Note: the PDK is modified. The flow below ran on IHP SG13G2 with a modified .lib file, in which the cells' delays, pin capacitances and power were randomly rescaled. The results are therefore not those of the original IHP SG13G2. The other PDK files (.lef, .gds, wire RC) are unchanged.

$ cat config.mk
export PLATFORM = ihp-sg13g2
export DESIGN_NAME = debounce_event_counter_flat
export DESIGN_NICKNAME = d
export VERILOG_FILES = /design/src/rtl/debounce_pkg.sv /design/src/rtl/debounce_event_counter_if.sv /design/src/rtl/debounce_timer.sv /design/src/rtl/debounce_event_counter.sv /design/src/flat_wrapper.sv
export SDC_FILE = /design/constraint.sdc
export NUM_CORES = 1
export LEC_CHECK = 0
export ABC_CLOCK_PERIOD_IN_PS = 2100
export BUFFER_PORTS_ARGS = -buffer_cell sg13g2_buf_2
export CORE_UTILIZATION = 35
export DETAILED_ROUTE_END_ITERATION = 12
export LIB_FILES = /design/modified/sg13g2_stdcell_typ_1p20V_25C.lib
export RECOVER_POWER = 100
export SLEW_MARGIN = 10
export SYNTH_ARGS = -nofsm -noshare
export SYNTH_HDL_FRONTEND = slang
export SYNTH_SLANG_ARGS = --single-unit
export TNS_END_PERCENT = 20
$ cat constraint.sdc
create_clock -name clk -period 2.1 [get_ports clk]
set_input_delay 0.21 -clock clk [delete_from_list [all_inputs] [get_ports clk]]
set_output_delay 0.21 -clock clk [all_outputs]
set_load 0.03 [all_outputs]
$ cat src/rtl/debounce_pkg.sv
// Shared types for the debounce/event-counter slice.
// State encoding and width helper.
package debounce_pkg;

  typedef enum logic [1:0] {
    IDLE_LOW  = 2'd0,
    CHK_HIGH  = 2'd1,
    IDLE_HIGH = 2'd2,
    CHK_LOW   = 2'd3
  } state_t;

  function automatic int clog2(input int v);
    int r;
    r = 0;
    while ((1 << r) < v) r = r + 1;
    return r;
  endfunction

endpackage

$ cat src/rtl/debounce_event_counter_if.sv
// Input level/clear and debounced outputs of
// the debounce event counter.
interface debounce_event_counter_if #(
  parameter int EVT_CNT_W = 8
) ();

  logic                 sync_in;
  logic                 clr_count;
  logic                 db_out;
  logic                 rise_pulse;
  logic                 fall_pulse;
  logic                 glitch_pulse;
  logic                 busy;
  logic [EVT_CNT_W-1:0] event_count;

  modport master (
    output sync_in,
    output clr_count,
    input  db_out,
    input  rise_pulse,
    input  fall_pulse,
    input  glitch_pulse,
    input  busy,
    input  event_count
  );

  modport slave (
    input  sync_in,
    input  clr_count,
    output db_out,
    output rise_pulse,
    output fall_pulse,
    output glitch_pulse,
    output busy,
    output event_count
  );

endinterface

$ cat src/rtl/debounce_timer.sv
// Stability counter: start loads 1, clear zeroes,
// inc advances; done flags the final sample.
module debounce_timer
  import debounce_pkg::*;
#(
  parameter int STABLE_CYCLES = 4
) (
  input  logic clk,
  input  logic reset_n,
  input  logic start,
  input  logic clear,
  input  logic inc,
  output logic done
);

  localparam int LW = clog2(STABLE_CYCLES);
  localparam int CW = (LW < 1) ? 1 : LW;
  localparam logic [CW-1:0] LAST =
    CW'(STABLE_CYCLES - 1);

  logic [CW-1:0] cnt;

  always_ff @(posedge clk) begin
    if (!reset_n) begin
      cnt <= '0;
    end else if (start) begin
      cnt <= CW'(1);
    end else if (clear) begin
      cnt <= '0;
    end else if (inc) begin
      cnt <= cnt + CW'(1);
    end
  end

  assign done = (cnt == LAST);

endmodule

$ cat src/rtl/debounce_event_counter.sv
// Debounces a synchronized level, emits edge and glitch
// pulses and counts debounced rising events.
module debounce_event_counter
  import debounce_pkg::*;
#(
  parameter int STABLE_CYCLES = 4,
  parameter int EVT_CNT_W     = 8
) (
  input  logic                     clk,
  input  logic                     reset_n,
  debounce_event_counter_if.slave  bus
);

  if (STABLE_CYCLES < 2) begin : g_bad_param
    $error("STABLE_CYCLES must be >= 2");
  end

  state_t               state;
  logic                 db;
  logic                 rise;
  logic                 fall;
  logic                 glitch;
  logic                 busy_q;
  logic [EVT_CNT_W-1:0] count;

  logic s;
  logic clr;
  logic start;
  logic clear;
  logic inc;
  logic done;

  assign s   = bus.sync_in;
  assign clr = bus.clr_count;

  always_comb begin
    start = 1'b0;
    clear = 1'b0;
    inc   = 1'b0;
    unique case (state)
      IDLE_LOW:  start = s;
      IDLE_HIGH: start = !s;
      CHK_HIGH: begin
        clear = !s || done;
        inc   = s && !done;
      end
      CHK_LOW: begin
        clear = s || done;
        inc   = !s && !done;
      end
    endcase
  end

  debounce_timer #(
    .STABLE_CYCLES (STABLE_CYCLES)
  ) u_timer (
    .clk     (clk),
    .reset_n (reset_n),
    .start   (start),
    .clear   (clear),
    .inc     (inc),
    .done    (done)
  );

  always_ff @(posedge clk) begin
    if (!reset_n) begin
      state  <= IDLE_LOW;
      db     <= 1'b0;
      rise   <= 1'b0;
      fall   <= 1'b0;
      glitch <= 1'b0;
      busy_q <= 1'b0;
      count  <= '0;
    end else begin
      rise   <= 1'b0;
      fall   <= 1'b0;
      glitch <= 1'b0;
      if (clr) count <= '0;
      unique case (state)
        IDLE_LOW: begin
          if (s) begin
            state  <= CHK_HIGH;
            busy_q <= 1'b1;
          end
        end
        CHK_HIGH: begin
          if (!s) begin
            state  <= IDLE_LOW;
            busy_q <= 1'b0;
            glitch <= 1'b1;
          end else if (done) begin
            state  <= IDLE_HIGH;
            busy_q <= 1'b0;
            db     <= 1'b1;
            rise   <= 1'b1;
            // a coincident clear still keeps this event
            count  <= clr ? EVT_CNT_W'(1)
                          : count + EVT_CNT_W'(1);
          end
        end
        IDLE_HIGH: begin
          if (!s) begin
            state  <= CHK_LOW;
            busy_q <= 1'b1;
          end
        end
        CHK_LOW: begin
          if (s) begin
            state  <= IDLE_HIGH;
            busy_q <= 1'b0;
            glitch <= 1'b1;
          end else if (done) begin
            state  <= IDLE_LOW;
            busy_q <= 1'b0;
            db     <= 1'b0;
            fall   <= 1'b1;
          end
        end
      endcase
    end
  end

  assign bus.db_out       = db;
  assign bus.rise_pulse   = rise;
  assign bus.fall_pulse   = fall;
  assign bus.glitch_pulse = glitch;
  assign bus.busy         = busy_q;
  assign bus.event_count  = count;

endmodule

$ cat src/flat_wrapper.sv
// flat-port wrapper written by rule: the top's interface ports become plain ports
module debounce_event_counter_flat import debounce_pkg::*;
#(
  parameter int STABLE_CYCLES = 4,
  parameter int EVT_CNT_W     = 8
)
  (clk, reset_n, bus_sync_in, bus_clr_count, bus_db_out, bus_rise_pulse, bus_fall_pulse, bus_glitch_pulse, bus_busy, bus_event_count);
  debounce_event_counter_if #(.EVT_CNT_W(EVT_CNT_W)) bus_i ();
  input  logic clk;
  input  logic reset_n;
  input wire logic [$bits(bus_i.sync_in)-1:0] bus_sync_in;
  input wire logic [$bits(bus_i.clr_count)-1:0] bus_clr_count;
  output wire logic [$bits(bus_i.db_out)-1:0] bus_db_out;
  output wire logic [$bits(bus_i.rise_pulse)-1:0] bus_rise_pulse;
  output wire logic [$bits(bus_i.fall_pulse)-1:0] bus_fall_pulse;
  output wire logic [$bits(bus_i.glitch_pulse)-1:0] bus_glitch_pulse;
  output wire logic [$bits(bus_i.busy)-1:0] bus_busy;
  output wire logic [$bits(bus_i.event_count)-1:0] bus_event_count;
  assign bus_i.sync_in = bus_sync_in;
  assign bus_i.clr_count = bus_clr_count;
  assign bus_db_out = bus_i.db_out;
  assign bus_rise_pulse = bus_i.rise_pulse;
  assign bus_fall_pulse = bus_i.fall_pulse;
  assign bus_glitch_pulse = bus_i.glitch_pulse;
  assign bus_busy = bus_i.busy;
  assign bus_event_count = bus_i.event_count;
  debounce_event_counter #(.STABLE_CYCLES(STABLE_CYCLES), .EVT_CNT_W(EVT_CNT_W)) u_core (.clk(clk), .reset_n(reset_n), .bus(bus_i));
endmodule
$ cat ihp-sg13g2_excerpts/config.mk
# Some lines of ihp-sg13g2/config.mk
# The design's config.mk overrides what is set with ?=.
export DONT_USE_CELLS += \
sg13g2_lgcp_1 \
sg13g2_sighold \
sg13g2_slgcp_1 \
sg13g2_dfrbp_2
export IO_PLACER_V ?= Metal2
export IO_PLACER_H ?= Metal3
export MIN_ROUTING_LAYER    ?= Metal2
export MAX_ROUTING_LAYER    ?= Metal5
$ cat ihp-sg13g2_excerpts/tech.lef
# Some lines of ihp-sg13g2/lef/sg13g2_tech.lef
LAYER Metal2
  TYPE ROUTING ;
  DIRECTION VERTICAL ;
  PITCH 0.48 ;
  WIDTH 0.20 ;
END Metal2
LAYER Metal3
  TYPE ROUTING ;
  DIRECTION HORIZONTAL ;
  PITCH 0.42 ;
  WIDTH 0.20 ;
END Metal3
LAYER Metal4
  TYPE ROUTING ;
  DIRECTION VERTICAL ;
  PITCH 0.48 ;
  WIDTH 0.20 ;
END Metal4
LAYER Metal5
  TYPE ROUTING ;
  DIRECTION HORIZONTAL ;
  PITCH 0.42 ;
  WIDTH 0.20 ;
END Metal5
# Some lines of ihp-sg13g2/lef/sg13g2_stdcell.lef
SITE CoreSite
  CLASS CORE ;
  SIZE 0.48 BY 3.78 ;
END CoreSite
$ cat ihp-sg13g2_excerpts/setRC.tcl
# Some lines of ihp-sg13g2/setRC.tcl
# Resistance in kohm and capacitance in pF, per um of wire. Final timing uses extracted values instead.
set_layer_rc -layer Metal2 -resistance 2.53519E-03 -capacitance 1.69121E-04
set_layer_rc -layer Metal3 -resistance 1.54329E-03 -capacitance 1.82832E-04
set_layer_rc -layer Metal4 -resistance 6.31424E-04 -capacitance 1.66454E-04
set_layer_rc -layer Metal5 -resistance 6.84051E-04 -capacitance 8.57431E-05
set_wire_rc -signal -resistance 2.07259E-03 -capacitance 1.73072E-04
set_wire_rc -clock -resistance 2.48603E-03 -capacitance 1.44812E-04
$ cat ihp-sg13g2_excerpts/modified/cells.lib
/* modified .lib (not the original values) */
/* An excerpt, not the whole library; the values are the modified ones that the flow read. Cells:
   for some kinds of gate, the type with the most instances after synthesis of run 1. Some cells of
   the worst setup path after layout of run 1 are included. Delay tables are given for some arcs of
   that path, cut to the rows and columns near its slews and loads. Of an arc's conditions, only
   those that set its delay on the path are kept. Further tables are examples, with their first few
   index points only. Everything else is left out. */
/* /design/modified/sg13g2_stdcell_typ_1p20V_25C.lib (modified) */
library (sg13g2_stdcell_typ_1p20V_25C) {
  delay_model : table_lookup;
  capacitive_load_unit (1,pf);
  leakage_power_unit : "1pW";
  time_unit : "1ns";
  voltage_unit : "1V";
  nom_voltage : 1.2;
  power_lut_template (POWER_7x7ds1) {
    variable_1 : input_transition_time;
    variable_2 : total_output_net_capacitance;
  }
  lu_table_template (TIMING_DELAY_7x7ds1) {
    variable_1 : input_net_transition;
    variable_2 : total_output_net_capacitance;
  }
  power_lut_template (passive_POWER_7x1ds1) {
    variable_1 : input_transition_time;
  }
  cell (sg13g2_a21oi_1) {
    area : 9.072;
    cell_leakage_power : 85.8578;
    pin (Y) {
      direction : "output";
      function : "!((A1*A2)+B1)";
      timing () {
        related_pin : "A1";
        timing_sense : negative_unate;
        timing_type : combinational;
        cell_rise (TIMING_DELAY_7x7ds1) {
          index_1 ("0.0186, 0.0966, 0.174");
          index_2 ("0.001, 0.0234, 0.039");
          values ( \
            "0.045972, 0.175129, 0.263361", \
            "0.0711948, 0.206939, 0.295587", \
            "0.0850019, 0.233683, 0.323459" \
          );
        }
      }
    }
    pin (A1) {
      direction : "input";
      capacitance : 0.00319476;
      rise_capacitance : 0.00316508;
      fall_capacitance : 0.00322444;
    }
    pin (A2) {
      direction : "input";
      capacitance : 0.00323246;
      rise_capacitance : 0.00328157;
      fall_capacitance : 0.00318335;
    }
    pin (B1) {
      direction : "input";
      capacitance : 0.00305099;
      rise_capacitance : 0.00312573;
      fall_capacitance : 0.00297626;
    }
  }
  cell (sg13g2_and2_1) {
    area : 9.072;
    cell_leakage_power : 70.1811;
    pin (X) {
      direction : "output";
      function : "(A*B)";
      timing () {
        related_pin : "A";
        timing_sense : positive_unate;
        timing_type : combinational;
        cell_rise (TIMING_DELAY_7x7ds1) {
          index_1 ("0.0186, 0.0966, 0.174");
          index_2 ("0.001, 0.0234, 0.039");
          values ( \
            "0.0550269, 0.112118, 0.148392", \
            "0.0817444, 0.139643, 0.175854", \
            "0.0992771, 0.157862, 0.19426" \
          );
        }
      }
    }
    pin (A) {
      direction : "input";
      capacitance : 0.00287309;
      rise_capacitance : 0.00287514;
      fall_capacitance : 0.00287104;
    }
    pin (B) {
      direction : "input";
      capacitance : 0.00286582;
      rise_capacitance : 0.00292613;
      fall_capacitance : 0.0028055;
    }
  }
  cell (sg13g2_dfrbpq_1) {
    area : 48.9888;
    cell_leakage_power : 316.52;
    pin (Q) {
      direction : "output";
      function : "IQ";
      timing () {
        related_pin : "CLK";
        timing_sense : non_unate;
        timing_type : rising_edge;
        cell_rise (TIMING_DELAY_7x7ds1) {
          index_1 ("0.0186, 0.0966");
          index_2 ("0.039, 0.0648, 0.108");
          values ( \
            "0.193357, 0.245822, 0.333087", \
            "0.221288, 0.273492, 0.360815" \
          );
        }
      }
    }
    pin (CLK) {
      direction : "input";
      capacitance : 0.00357289;
      rise_capacitance : 0.00383046;
      fall_capacitance : 0.00327238;
      internal_power () {
        rise_power (passive_POWER_7x1ds1) {
          index_1 ("0.0186, 0.0966, 0.174");
          values ( \
            "0.0124829, 0.0120464, 0.0120762" \
          );
        }
      }
    }
    pin (D) {
      direction : "input";
      capacitance : 0.00183131;
      rise_capacitance : 0.00181829;
      fall_capacitance : 0.00184434;
    }
    pin (RESET_B) {
      direction : "input";
      capacitance : 0.00656179;
      rise_capacitance : 0.0065746;
      fall_capacitance : 0.00655111;
    }
    ff (IQ,IQN) {
      clear : "RESET_B'";
      clocked_on : "CLK";
      next_state : "D";
    }
  }
  cell (sg13g2_inv_1) {
    area : 5.4432;
    cell_leakage_power : 56.7029;
    pin (Y) {
      direction : "output";
      function : "!(A)";
      timing () {
        related_pin : "A";
        timing_sense : negative_unate;
        timing_type : combinational;
        cell_rise (TIMING_DELAY_7x7ds1) {
          index_1 ("0.0186, 0.0966, 0.174");
          index_2 ("0.001, 0.0234");
          values ( \
            "0.0121332, 0.0500892", \
            "0.0235017, 0.0751536", \
            "0.029181, 0.0950077" \
          );
        }
      }
    }
    pin (A) {
      direction : "input";
      capacitance : 0.0040431;
      rise_capacitance : 0.00411607;
      fall_capacitance : 0.00397015;
    }
  }
  cell (sg13g2_nand2_1) {
    area : 7.2576;
    cell_leakage_power : 44.6851;
    pin (Y) {
      direction : "output";
      function : "!(A*B)";
    }
    pin (A) {
      direction : "input";
      capacitance : 0.00406916;
      rise_capacitance : 0.00412797;
      fall_capacitance : 0.00401035;
    }
    pin (B) {
      direction : "input";
      capacitance : 0.00419915;
      rise_capacitance : 0.0043654;
      fall_capacitance : 0.00403288;
    }
  }
  cell (sg13g2_nand4_1) {
    area : 10.8864;
    pin (Y) {
      direction : "output";
      function : "!(A*B*C*D)";
      timing () {
        related_pin : "B";
        timing_sense : negative_unate;
        timing_type : combinational;
        cell_fall (TIMING_DELAY_7x7ds1) {
          index_1 ("0.0966, 0.174");
          index_2 ("0.001, 0.0234");
          values ( \
            "0.0776836, 0.22498", \
            "0.0924288, 0.249276" \
          );
        }
      }
    }
    pin (A) {
      direction : "input";
      capacitance : 0.00404815;
      rise_capacitance : 0.00409248;
      fall_capacitance : 0.00400381;
    }
    pin (B) {
      direction : "input";
      capacitance : 0.00424458;
      rise_capacitance : 0.00438084;
      fall_capacitance : 0.0041083;
    }
    pin (C) {
      direction : "input";
      capacitance : 0.00427099;
      rise_capacitance : 0.00442517;
      fall_capacitance : 0.00411681;
    }
    pin (D) {
      direction : "input";
      capacitance : 0.00422907;
      rise_capacitance : 0.00440099;
      fall_capacitance : 0.00405716;
    }
  }
  cell (sg13g2_nor2_1) {
    area : 7.2576;
    cell_leakage_power : 48.9249;
    pin (Y) {
      direction : "output";
      function : "!(A+B)";
      timing () {
        related_pin : "B";
        timing_sense : negative_unate;
        timing_type : combinational;
        cell_fall (TIMING_DELAY_7x7ds1) {
          index_1 ("0.0186, 0.0966, 0.174");
          index_2 ("0.001, 0.0234");
          values ( \
            "0.0193061, 0.0648917", \
            "0.0380129, 0.105407", \
            "0.0479984, 0.135658" \
          );
        }
      }
      internal_power () {
        related_pin : "B";
        rise_power (POWER_7x7ds1) {
          index_1 ("0.0186, 0.0966");
          index_2 ("0.001, 0.0234");
          values ( \
            "0.00227585, 0.00270153", \
            "0.00219086, 0.00244346" \
          );
        }
      }
    }
    pin (A) {
      direction : "input";
      capacitance : 0.00337515;
      rise_capacitance : 0.00334352;
      fall_capacitance : 0.00340679;
    }
    pin (B) {
      direction : "input";
      capacitance : 0.00324016;
      rise_capacitance : 0.00332197;
      fall_capacitance : 0.00315833;
    }
  }
  cell (sg13g2_nor4_1) {
    area : 10.8864;
    pin (Y) {
      direction : "output";
      function : "!(A+B+C+D)";
      timing () {
        related_pin : "C";
        timing_sense : negative_unate;
        timing_type : combinational;
        cell_rise (TIMING_DELAY_7x7ds1) {
          index_1 ("0.174, 0.3294");
          index_2 ("0.001, 0.0234");
          values ( \
            "0.121921, 0.365084", \
            "0.143671, 0.408534" \
          );
        }
      }
    }
    pin (A) {
      direction : "input";
      capacitance : 0.00331529;
      rise_capacitance : 0.00327716;
      fall_capacitance : 0.00335341;
    }
    pin (B) {
      direction : "input";
      capacitance : 0.00333333;
      rise_capacitance : 0.0033232;
      fall_capacitance : 0.00334345;
    }
    pin (C) {
      direction : "input";
      capacitance : 0.00329929;
      rise_capacitance : 0.00331465;
      fall_capacitance : 0.00328391;
    }
    pin (D) {
      direction : "input";
      capacitance : 0.00314417;
      rise_capacitance : 0.00324615;
      fall_capacitance : 0.00304221;
    }
  }
  cell (sg13g2_o21ai_1) {
    area : 9.072;
    cell_leakage_power : 86.1152;
    pin (Y) {
      direction : "output";
      function : "!((A1+A2)*B1)";
      timing () {
        related_pin : "A1";
        timing_sense : negative_unate;
        timing_type : combinational;
        cell_rise (TIMING_DELAY_7x7ds1) {
          index_1 ("0.0186, 0.0966, 0.174");
          index_2 ("0.001, 0.0234, 0.039");
          values ( \
            "0.035426, 0.118522, 0.175422", \
            "0.0505346, 0.135697, 0.192746", \
            "0.0603585, 0.150395, 0.207653" \
          );
        }
      }
    }
    pin (A1) {
      direction : "input";
      capacitance : 0.00354013;
      rise_capacitance : 0.00363739;
      fall_capacitance : 0.00344287;
    }
    pin (A2) {
      direction : "input";
      capacitance : 0.00350763;
      rise_capacitance : 0.00370392;
      fall_capacitance : 0.00331134;
    }
    pin (B1) {
      direction : "input";
      capacitance : 0.00337011;
      rise_capacitance : 0.0034646;
      fall_capacitance : 0.00327562;
    }
  }
  cell (sg13g2_tiehi) {
    area : 7.2576;
    cell_leakage_power : 26.1297;
    pin (L_HI) {
      direction : "output";
      function : "1";
    }
  }
  cell (sg13g2_xnor2_1) {
    area : 14.5152;
    cell_leakage_power : 130.494;
    pin (Y) {
      direction : "output";
      function : "!(A^B)";
      timing () {
        related_pin : "B";
        timing_sense : positive_unate;
        timing_type : combinational;
        when : "A";
        cell_rise (TIMING_DELAY_7x7ds1) {
          index_1 ("0.0966, 0.174, 0.3294, 0.6408");
          index_2 ("0.001, 0.0234");
          values ( \
            "0.0802648, 0.13493", \
            "0.0973432, 0.152723", \
            "0.121466, 0.178844", \
            "0.155062, 0.217799" \
          );
        }
      }
      internal_power () {
        related_pin : "B";
        rise_power (POWER_7x7ds1) {
          index_1 ("0.0186, 0.0966, 0.174");
          index_2 ("0.001, 0.0234");
          values ( \
            "0.00779557, 0.00776317", \
            "0.00746512, 0.00761962", \
            "0.00747059, 0.00763328" \
          );
        }
      }
    }
    pin (A) {
      direction : "input";
      capacitance : 0.00607153;
      rise_capacitance : 0.00610738;
      fall_capacitance : 0.00603569;
    }
    pin (B) {
      direction : "input";
      capacitance : 0.00549537;
      rise_capacitance : 0.00551838;
      fall_capacitance : 0.00547237;
    }
  }
}
(results with the modified .lib)
# Use of the excerpt's cells after synthesis of run 1
[synth_cells_by_type]
columns = ["cell_type", "n", "total_area_um2"]
rows = [
  ["dfrbpq_1", 17, 832.8],
  ["nor2_1", 12, 87.1],
  ["xnor2_1", 8, 116.1],
  ["nand2_1", 8, 58.1],
  ["o21ai_1", 5, 45.4],
  ["nor4_1", 4, 43.5],
  ["inv_1", 4, 21.8],
  ["nand4_1", 3, 32.7],
  ["a21oi_1", 3, 27.2],
  ["and2_1", 2, 18.1],
  ["tiehi", 1, 7.3],
  ["types not in the excerpt (6)", 16, 154.2],
  ["total", 83, 1444.3],
]

# Worst setup path after layout of run 1, arc by arc
# Loads are pin plus wire capacitance. Wire resistance can move a delay away from a plain table lookup.
[layout_path_start]
path_kind = "reg-to-reg"
launch_clk_at_ns = 0.1049
[layout_path_arcs]
columns = ["cell_type", "arc", "edge_in_out", "wire_delay_in_ns", "input_slew_ns", "load_cap_pF", "cell_delay_ns", "t_out_ns"]
rows = [
  ["dfrbpq_1", "CLK->Q", "rise->rise", 0.0000, 0.0388, 0.0395, 0.2014, 0.3063],
  ["nand4_1", "B->Y", "rise->fall", 0.0003, 0.1206, 0.0212, 0.2174, 0.5241],
  ["nor4_1", "C->Y", "fall->rise", 0.0002, 0.2090, 0.0084, 0.2091, 0.7334],
  ["xnor2_1", "B->Y", "rise->rise", 0.0001, 0.1838, 0.0045, 0.1075, 0.8410],
  ["nor2_1", "B->Y", "rise->fall", 0.0000, 0.0735, 0.0035, 0.0392, 0.8802],
]
[layout_path_end]
t_arrival_ns = 0.8803
required_ns = 2.1168
slack_ns = 1.2365

(results with the modified .lib)
==> summary.md, run 1 <==
| Metric | Value |
|---|---|
| Mean Syn Cell Area | 17.4 um2 |
| Combinational Power Share | 0.039 |
| Switching share of power | 0.167 |
| DRC | 0 |
| PostCTS Resize Cnt | 0 |
| Tot GR Track Use | 0.0390 |
| Die H | 99.2 um |
| Initial antenna violation count | 0 |
| Final Max Tran Viols | 0 |
| CP arrival | 0.88 ns |
| Worst-margin pin slew | 0.258 ns |
| Post-CTS setup buffers | 0 |
| Max IR drop VDD | 1.69 mV |
| Metal3 usage | 0.0649 |
| Final Wtd Congestion | 0.467 |
| RSZ-0062 raised after global routing | no |
| Pint | 0.566 mW |
| Worst EP required | 2.12 ns |
| Yosys cell types | 17 |
| Status | finished clean |
| Ant. Diodes | 0 |
| Switch Pwr | 0.114 mW |
| Layout filler cell count | 255 |
| Ratio of cells with drive above 1 in the final layout | 0.0645 |
| Max Freq | 1160 MHz |
| Placed cells | 116 |
| Seq/Total Area, Yosys | 0.577 |
| Top delay family on crit path | simple AND/OR/NAND/NOR gates |
| Setup violations, final | 0 |
| Buf/Inv on CP | 0 |
| Post-synth top area cell | dfrbpq_1 |
| #FFs+latches synth | 17 |
| Clock skew | 0.00597 ns |
| Seq pwr share | 0.747 |
| CTS Hold Bufs | 0 |
| Max cap viols | 0 |
| First-pass GRT wire length | 3.84 mm |
| Number of global-route vias before repair | 643 |
| CP Cell Sequence | nand4_1 > nor4_1 > xnor2_1 > nor2_1 |
| Period utilization | 0.411 |
| Synthesis warning total | 1 |
| Core area | 3860 um2 |
| Grt peak-use layer | Metal2 |
| Clk network pwr share | 0.214 |
| Crit-path max FO | 8 |
| Largest net degree at the start of global routing | 9 |
| Routed vias/inst | 5.02 |
| Metal2 Usage GRT | 0.0945 |
| P_leak | 62.4 nW |
| Main synth FF type | dfrbpq_1 |
| Power Density | 388 nW/um2 |
| Initial core utilization | 0.374 |
| Final nets | 127 |
| Fin crit period | 0.863 ns |
| Critical-path top delay cell | nand4_1 |
| FF-to-FF setup slack | 1.24 ns |
| CTS root buffer | buf_2 |
| Hold Crit Class | reg -> reg |
| Syn-to-layout area delta | 21.2% |
| Total CTS buffers | 5 |
| Most frequent cells after synthesis | dfrbpq_1 (17), nor2_1 (12), nand2_1 (8), xnor2_1 (8), nor3_1 (6) |
| Via count | 623 |
| FP Rows | 16 |
| Fin Setup TNS | 0 ns |
| CP startpoint kind | flip-flop |
| Post-synth top area share | 0.577 |
| CTS clk-pin slew, worst paths | 0.04 ns |
| Post-DP HPWL | 1.74 mm |
| Remaining Overflow, GRT | 0 |
| Synthesized cell area | 1440 um2 |
| Tap cells | 0 |
| WL/cell | 19.1 um |
| H-tree depth | 2 |
| Antenna Nets Post-Route | 0 |
| Worst skew pair latency | 0.10 ns |
| Post-Layout Cell Count | 124 |
| Crit path capture type | flip-flop |
| Fin. Hold Viols | 0 |
| CTS Buffer Depth | 2 |
| Initial DRC Count | 13 |
| Most common cell in the netlist | dfrbpq_1 |
| Gate count of the mapped netlist | 83 |
| Max incr delay on CP | 0.22 ns |
| IO Port Bufs | 16 |
| CTS Sinks | 17 |
| Slew HR | 0.897 |
| Max-fanout violation count | 0 |
| CTS tree | built |
| Top post-synthesis cells by area | dfrbpq_1 (58%), xnor2_1 (8.0%), nor2_1 (6.0%), nand2_1 (4.0%), nor3_1 (3.8%) |
| Final wirelength | 2.37 mm |
| Initial DRT Pass Iterations | 2 |
| Metal4 GRT Util | 0 |
| I/O pins | 17 |
| Critical path class | reg -> reg |
| Die X | 99.2 um |
| Die Area | 9850 um2 |
-- through the flow --
step	setup WS [ns]	hold WS (ns)	util	total power [mW]	instance area, um2
2_1_floorplan	1.33	0.222	-	0.529	1560
6_report	1.24	0.208	0.453	0.680	1750
4_1_cts	1.23	0.211	0.460	0.685	1770
5_1_grt	1.16	0.214	0.453	0.704	1750
3_3_place_gp	1.25	0.199	0.444	0.540	1710
3_5_place_dp	1.24	0.205	0.444	0.540	1710
-- layer usage --
layer | wire length [um] | up-vias
Metal2 | 1260 | 262
Metal5 | 0 | -
Metal3 | 1090 | 4
Metal4 | 11 | 0
Metal1 | - | 357
-- placed cells by master, fill, tap and decap left out --
master	count
nand3_1	3
tiehi	17
xor2_1	1
nor2b_1	3
o21ai_1	5
nand2b_1	2
dfrbpq_1	17
and3_1	1
nand4_1	3
nand2_1	8
nor2_1	12
xnor2_1	8
a21oi_1	3
nor4_1	4
buf_2	8
and2_1	2
inv_1	7
nor3_1	6
buf_1	14
-- worst reg2reg max path: stages (launching register included) --
cell	delay, ns
dfrbpq_1	0.20
nand4_1	0.22
nor4_1	0.21
xnor2_1	0.11
nor2_1	0.04
-- path summary, 6_finish.rpt --
kind / from / endpoint / cells after the start
worst min-delay path: u_core.bus.busy / u_core.bus.busy / 2
worst min register to register: u_core.bus.busy / u_core.bus.busy / 2
worst max-delay path: u_core.u_timer.cnt[0] / u_core.bus.event_count[7] / 4
worst max register to register: u_core.u_timer.cnt[0] / u_core.bus.event_count[7] / 4
-- layout make-up --
class	count	area [um2]	area share
sequential	17	833	0.476
multi-input combinational	61	582	0.333
timing repair buffer	17	129	0.0736
tie	17	123	0.0705
clock buffer	5	45.4	0.0259
inverter	4	21.8	0.0124
clock inverter	3	16.3	0.00933
-- power groups by stage --
| stage | logic (mW) | registers (mW) | clock network [mW] |
|---|---|---|---|
| floorplan | 0.0143 | 0.515 | 0 |
| global placement | 0.0271 | 0.512 | 0 |
| detailed placement | 0.0270 | 0.513 | 0 |
| CTS | 0.0270 | 0.508 | 0.150 |
| global route | 0.0297 | 0.508 | 0.166 |
| finish | 0.0264 | 0.508 | 0.146 |
-- cells by family after synthesis --
kind of cell / synth area share
flops: 0.577
buf+inv: 0.0151
other cells: 0.00503
simple gates: 0.263
xor+xnor: 0.0905
compound gates: 0.0503
-- state kept, by name, indices dropped and copies added, names as in the netlist --
signal,count
u_core.u_timer.cnt,2
u_core.state,2
u_core.bus.rise_pulse,1
u_core.bus.busy,1
u_core.bus.db_out,1
u_core.bus.glitch_pulse,1
u_core.bus.event_count,8
u_core.bus.fall_pulse,1
No activity file was read; power rests on OpenSTA's default activity.
==> run 2, diff against run 1 <==
--- a/config.mk
+++ b/config.mk
@@ -5,7 +5,8 @@
 export SDC_FILE = /design/constraint.sdc
 export NUM_CORES = 1
 export LEC_CHECK = 0
-export ABC_CLOCK_PERIOD_IN_PS = 2100
+export ABC_AREA = 1
+export ABC_CLOCK_PERIOD_IN_PS = 800
 export BUFFER_PORTS_ARGS = -buffer_cell sg13g2_buf_2
 export CORE_UTILIZATION = 35
 export DETAILED_ROUTE_END_ITERATION = 12
==> constraint.sdc (replaced) <==
create_clock -name clk -period 0.8 [get_ports clk]
set_input_delay 0.08 -clock clk [delete_from_list [all_inputs] [get_ports clk]]
set_output_delay 0.08 -clock clk [all_outputs]
set_load 0.03 [all_outputs]
(results with the modified .lib)
==> run 2 against run 1 <==
  * Sequential power grew to 2.6 times the previous value
  * Sequential cell count unchanged
  * Setup slack lost 1.2 ns
  * Sequential share of layout area fell by 0.23 points
  * First-iteration DRC count grew to 4.6 times the previous value
  * Register-to-register slack got worse by 1.2 ns
  * Wire length shrank 7.1%
  * Area after synthesis down 2.9%
  * Combinational power rose to 2.6 times the previous value
  * Synthesized cell count up 4.8%
  * Cell area is 1.1% higher
  * Largest cell class unchanged
  * Largest power group unchanged
==> summary.md, run 2 <==
| Metric | Value |
|---|---|
| First-pass GRT wire length | 3.48 mm |
| Yosys cell types | 18 |
| Post-synth top area share | 0.594 |
| Top post-synthesis cells by area | dfrbpq_1 (59%), inv_1 (7.8%), o21ai_1 (6.5%), nand2_1 (5.7%), a21oi_1 (3.9%) |
| Setup violations, final | 0 |
| Die X | 98.3 um |
| Slew HR | 0.959 |
| Clock skew | 0.00181 ns |
| Seq/Total Area, Yosys | 0.594 |
| Hold slack | 0.101 ns |
| WL/cell | 16.3 um |
| Ratio of cells with drive above 1 in the final layout | 0.104 |
| CP arrival | 0.78 ns |
| Max-fanout violation count | 0 |
| Initial DRC Count | 60 |
| Number of global-route vias before repair | 626 |
| Commonest non-fill, non-tap cells in the layout | inv_1 (23), buf_1 (20), tiehi (17) |
| H-tree depth | 2 |
| R2R cell count | 6 |
| Die Area | 9660 um2 |
| Power Density | 995 nW/um2 |
| Total CTS buffers | 5 |
| Fin. Hold Viols | 0 |
| CTS Sinks | 17 |
| P_leak | 61.5 nW |
| Reg2reg end | u_core.bus.event_count[7] |
| Largest net degree at the start of global routing | 8 |
| Tap cells | 0 |
| CTS tree | built |
| Gate count of the mapped netlist | 87 |
| Commonest non-fill, non-tap cell in the layout | inv_1 |
| Critical path class | reg -> reg |
| Initial DRT Pass Iterations | 4 |
| Final core utilization | 0.466 |
| CTS Hold Bufs | 0 |
| Max Freq | 1300 MHz |
| Fin Setup TNS | 0 ns |
| Final Wtd Congestion | 0.451 |
| Tot GR Track Use | 0.0361 |
| Max IR drop VDD | 7.71 mV |
| Fin crit period | 0.768 ns |
| Main synth FF type | dfrbpq_1 |
| Worst skew pair latency | 0.10 ns |
| Post-DP HPWL | 1.73 mm |
| Synthesized cell area | 1400 um2 |
| CP Launch Point | u_core.state[0] |
| FP Rows | 16 |
| RSZ-0062 raised after global routing | yes |
| Worst-margin pin slew | 0.102 ns |
| CTS Buffer Depth | 2 |
| Final nets | 138 |
| Pre-CTS setup slack | 0.0598 ns |
| #FFs+latches synth | 17 |
| FF-to-FF Start | u_core.state[0] |
| Period utilization | 0.960 |
| Mean Syn Cell Area | 16.1 um2 |
| CP startpoint kind | flip-flop |
| Routed vias/inst | 4.82 |
| Most common cell in the netlist | inv_1 |
| Hold Crit Class | in -> reg |
| Initial core utilization | 0.369 |
| Total power | 1.76 mW |
| Die H | 98.3 um |
| Post-synth top area cell | dfrbpq_1 |
| Final wirelength | 2.20 mm |
| Crit path capture type | flip-flop |
| Via count | 651 |
| CTS root buffer | buf_2 |
| Crit-path max FO | 4 |
| WL Metal2 | 1.22 mm |
| Worst EP required | 0.81 ns |
| Core area | 3800 um2 |
| Sequential Area | 838 um2 |
| FF-to-FF setup slack | 0.03 ns |
| Wire length on Metal4 | 40 um |
| Area of the multi-input gates | 457 um2 |
| Status | finished clean |
| Remaining Overflow, GRT | 0 |
| Final Max Tran Viols | 0 |
| Initial antenna violation count | 0 |
| Most frequent cells after synthesis | inv_1 (20), dfrbpq_1 (17), nand2_1 (11) |
| DRC | 0 |
| Setup WS post-layout | 0.0321 ns |
| I/O pins | 17 |
| Antenna Nets Post-Route | 0 |
| Max reg flops | 8 |
| Layout filler cell count | 251 |
| Max cap viols | 0 |
| Critical Path Sink | u_core.bus.event_count[7] |
| Syn-to-layout area delta | 26.3% |
| IO Port Bufs | 16 |
| Ant. Diodes | 0 |
| Metal3 WL | 937 um |
| CTS clk-pin slew, worst paths | 0.03 ns |
| Synthesis warning total | 1 |
==> run 2: cell types whose count changed in the layout (fill, tap and decap cells not counted), moves of 3 or more <==
cell	change
a21o_1	+3
a21oi_1	+3
buf_1	+6
dfrbpq_1	-3
dfrbpq_2	+3
inv_1	+16
nand2_1	+3
nor2_1	-8
nor3_1	-4
nor4_1	-4
o21ai_1	+5
xnor2_1	-8
==> run 2: metal layers <==
metal | global-route usage | part of all wire
Metal5 | 0 | 0
Metal4 | 0 | 0.018
Metal3 | 0.0549 | 0.43
Metal2 | 0.0944 | 0.56
==> run 2: final cells by class <==
cell class / instances / share of cell area
Multi-Input combinational cell: 49 / 0.258
Inverter: 20 / 0.0615
Clock buffer: 5 / 0.0256
Clock inverter: 3 / 0.00922
Tie cell: 17 / 0.0697
Sequential cell: 17 / 0.473
Timing Repair Buffer: 24 / 0.102
==> run 2: power breakdown <==
part | switching [mW] | internal [mW] | total [mW]
Sequential | 0.00393 | 1.32 | 1.32
Clock | 0.225 | 0.146 | 0.371
Combinational | 0.0485 | 0.0210 | 0.0695
Total | 0.277 | 1.48 | 1.76
==> run 2: cell families after synthesis <==
logic type | count (synthesis) | synth area share
AO/OA/AOI/OAI | 19 | 0.131
buffers and inverters | 20 | 0.0776
flip-flops | 17 | 0.594
other | 1 | 0.00517
AND/OR/NAND/NOR | 30 | 0.193
==> run 2: worst max-delay path: stages, from the launching register on <==
cell and delay (ns):
dfrbpq_2 0.14, nand3_1 0.09, or4_1 0.15, nor2_2 0.06, nand4_1 0.10, o21ai_1 0.06
nor2b_2 0.09
==> run 2: what timing repair did <==
action / CTS / global route
endpoints found under the setup margin: 0 / 2
gates resized for setup: 0 / 4
setup buffers: 0 / 1
==> run 2: worst min path at each step <==
stage / from / end / depth (start not counted)
6_report: bus_clr_count / u_core.bus.event_count[0] / 3
5_1_grt: reset_n / u_core.u_timer.cnt[0] / 3
4_1_cts: bus_clr_count / u_core.bus.event_count[0] / 3
3_5_place_dp: bus_clr_count / u_core.bus.event_count[0] / 3
3_3_place_gp: u_core.bus.db_out / u_core.bus.db_out / 2
2_1_floorplan: reset_n / u_core.state[1] / 2
==> run 2: per-stage QoR <==
stage	cell area, um2	cells
floorplan	1520	103
global route	1770	135
detailed placement	1710	126
global placement	1710	126
finish	1770	135
CTS	1780	134
==> run 3, diff against run 2 <==
--- a/config.mk
+++ b/config.mk
@@ -5,11 +5,11 @@
 export SDC_FILE = /design/constraint.sdc
 export NUM_CORES = 1
 export LEC_CHECK = 0
-export ABC_AREA = 1
 export ABC_CLOCK_PERIOD_IN_PS = 800
 export BUFFER_PORTS_ARGS = -buffer_cell sg13g2_buf_2
-export CORE_UTILIZATION = 35
+export CORE_AREA = 18 18 81 84
 export DETAILED_ROUTE_END_ITERATION = 12
+export DIE_AREA = 0 0 99 102
 export LIB_FILES = /design/modified/sg13g2_stdcell_typ_1p20V_25C.lib
 export RECOVER_POWER = 100
 export SLEW_MARGIN = 10
(results with the modified .lib)
==> run 3 against run 2 <==
  * Hold slack lost 0.012 ns
  * Wire length is 0.18% lower
  * Power rose by 0.58%
  * Critical endpoint is now u_core.bus.event_count[6]
  * Die area up 4.5%
  * Critical path type unchanged
  * Non-clock buffer count shrank 2
  * Largest cell class unchanged
  * Largest power group unchanged
==> summary.md, run 3 (synthesized netlist as in run 1, its figures left out) <==
| Metric | Value |
|---|---|
| Fin Setup TNS | 0 ns |
| Layout filler cell count | 265 |
| H-tree depth | 2 |
| Largest net degree at the start of global routing | 9 |
| Ratio of cells with drive above 1 in the final layout | 0.0620 |
| Max incr delay on CP | 0.19 ns |
| Setup violations, final | 0 |
| WL Metal2 | 1.22 mm |
| DRC | 0 |
| Core area | 4010 um2 |
| Hold path endpoint | u_core.bus.fall_pulse |
| Initial antenna violation count | 0 |
| CP arrival | 0.74 ns |
| Fin. Hold Viols | 0 |
| Critical path class | reg -> reg |
| Max reg flops | 8 |
| RSZ-0062 raised after global routing | no |
| Antenna Nets Post-Route | 0 |
| FP Rows | 17 |
| CTS root buffer | buf_2 |
| Hold Startpoint | bus_sync_in |
| Via count | 628 |
| Power Density | 992 nW/um2 |
| Metal3 WL | 928 um |
| CP Cell Sequence | nand4_1 > buf_1 > nor4_1 > xnor2_1 > nor2_1 |
| Die X | 99 um |
| Final Max Tran Viols | 0 |
| Critical-path top delay cell | dfrbpq_1 |
| Top sig layer | Metal4 |
| WL/cell | 17.0 um |
| Hold Path Depth | 2 |
| Total power | 1.77 mW |
| Initial DRT Pass Iterations | 4 |
| Die Area | 10100 um2 |
| CTS Buffer Depth | 2 |
| Post-CTS setup buffers | 0 |
| DP Area | 1750 um2 |
| PostCTS Resize Cnt | 0 |
| CTS Sinks | 17 |
| Max IR drop VDD | 4.77 mV |
| Commonest non-fill, non-tap cell in the layout | buf_1 |
| Total CTS buffers | 5 |
| Final nets | 132 |
| Clock skew | 0.000969 ns |
| Final wirelength | 2.20 mm |
| Max-fanout violation count | 0 |
| Fin crit period | 0.729 ns |
| Top delay family on crit path | simple AND/OR/NAND/NOR gates |
| Period utilization | 0.911 |
| Syn-to-layout area delta | 23.7% |
| CP startpoint kind | flip-flop |
| Initial core utilization | 0.360 |
| Post-DP HPWL | 1.75 mm |
| Max Freq | 1370 MHz |
| Number of global-route vias before repair | 654 |
| Initial DRC Count | 44 |
| I/O pins | 17 |
| Worst skew pair latency | 0.10 ns |
| Tot GR Track Use | 0.0369 |
| FF-to-FF setup slack | 0.07 ns |
| Worst-margin pin slew | 0.171 ns |
| Buf/Inv on CP | 1 |
| CTS Hold Bufs | 0 |
| Final Instance Area | 1790 um2 |
| Wire length on Metal4 | 51 um |
| Hold Crit Class | in -> reg |
| R2R cell count | 5 |
| Crit path capture type | flip-flop |
| CTS tree | built |
| Status | finished clean |
| Max cap viols | 0 |
| Final Wtd Congestion | 0.489 |
| Reg2reg end | u_core.bus.event_count[6] |
| Die H | 102 um |
| Routed vias/inst | 4.87 |
| Tap cells | 0 |
| Crit-path max FO | 7 |
| First-pass GRT wire length | 3.87 mm |
| CTS clk-pin slew, worst paths | 0.03 ns |
| Worst EP required | 0.81 ns |
| Remaining Overflow, GRT | 0 |
| Slew HR | 0.932 |
| P_leak | 66.1 nW |
| Commonest non-fill, non-tap cells in the layout | buf_1 (19), dfrbpq_1 (17), tiehi (17) |
| FF-to-FF Start | u_core.u_timer.cnt[1] |
| IO Port Bufs | 16 |
| Final core utilization | 0.446 |
| Ant. Diodes | 0 |
run 3: cell count changes in the layout (fill, tap and decap cells not counted), sizes merged, moves of 3 or more:
cell,change
xnor2,+8
inv,-16
nor2,+7
nor3,+4
nor4,+4
a21oi,-3
o21ai,-5
nand2,-3
a21o,-3
run 3: power by group:
part,switching [mW],internal [mW]
Combinational,0.0561,0.0224
Sequential,0.00775,1.32
Clock,0.219,0.146
run 3: worst max path at each step:
stage	start	endpoint	slack (ns)	cells after the start
finish	u_core.u_timer.cnt[1]	u_core.bus.event_count[6]	0.07	5
global route	u_core.state[1]	u_core.bus.event_count[6]	0.02	4
CTS	u_core.state[1]	u_core.bus.event_count[6]	0.08	4
detailed placement	u_core.u_timer.cnt[1]	u_core.bus.event_count[6]	0.09	5
global placement	u_core.state[1]	u_core.bus.event_count[7]	0.09	4
floorplan	u_core.bus.event_count[2]	u_core.bus.event_count[5]	0.03	4
run 3: layer usage:
layer	track usage	vias to the layer above
Metal1	-	365
Metal2	0.0983	254
Metal3	0.0539	9
Metal4	0	0
Metal5	0	-
run 3: cell type report:
class                           count  area [um2]  area share
Multi-Input combinational cell     61         582       0.326
Inverter                            4        21.8      0.0122
Tie cell                           17         123      0.0690
Sequential cell                    17         833       0.466
Clock inverter                      3        16.3     0.00914
Timing Repair Buffer               22         165      0.0924
Clock buffer                        5        45.4      0.0254
run 3: metrics by stage:
| stage | hold slack (ns) | setup WS [ns] | std cells |
|---|---|---|---|
| final | 0.0891 | 0.0714 | 129 |
| after floorplan | 0.126 | 0.0329 | 99 |
| after CTS | 0.0841 | 0.0800 | 129 |
| after detailed placement | 0.194 | 0.0874 | 121 |
| after global routing | 0.0876 | 0.0187 | 129 |
| after global placement | 0.192 | 0.0905 | 121 |
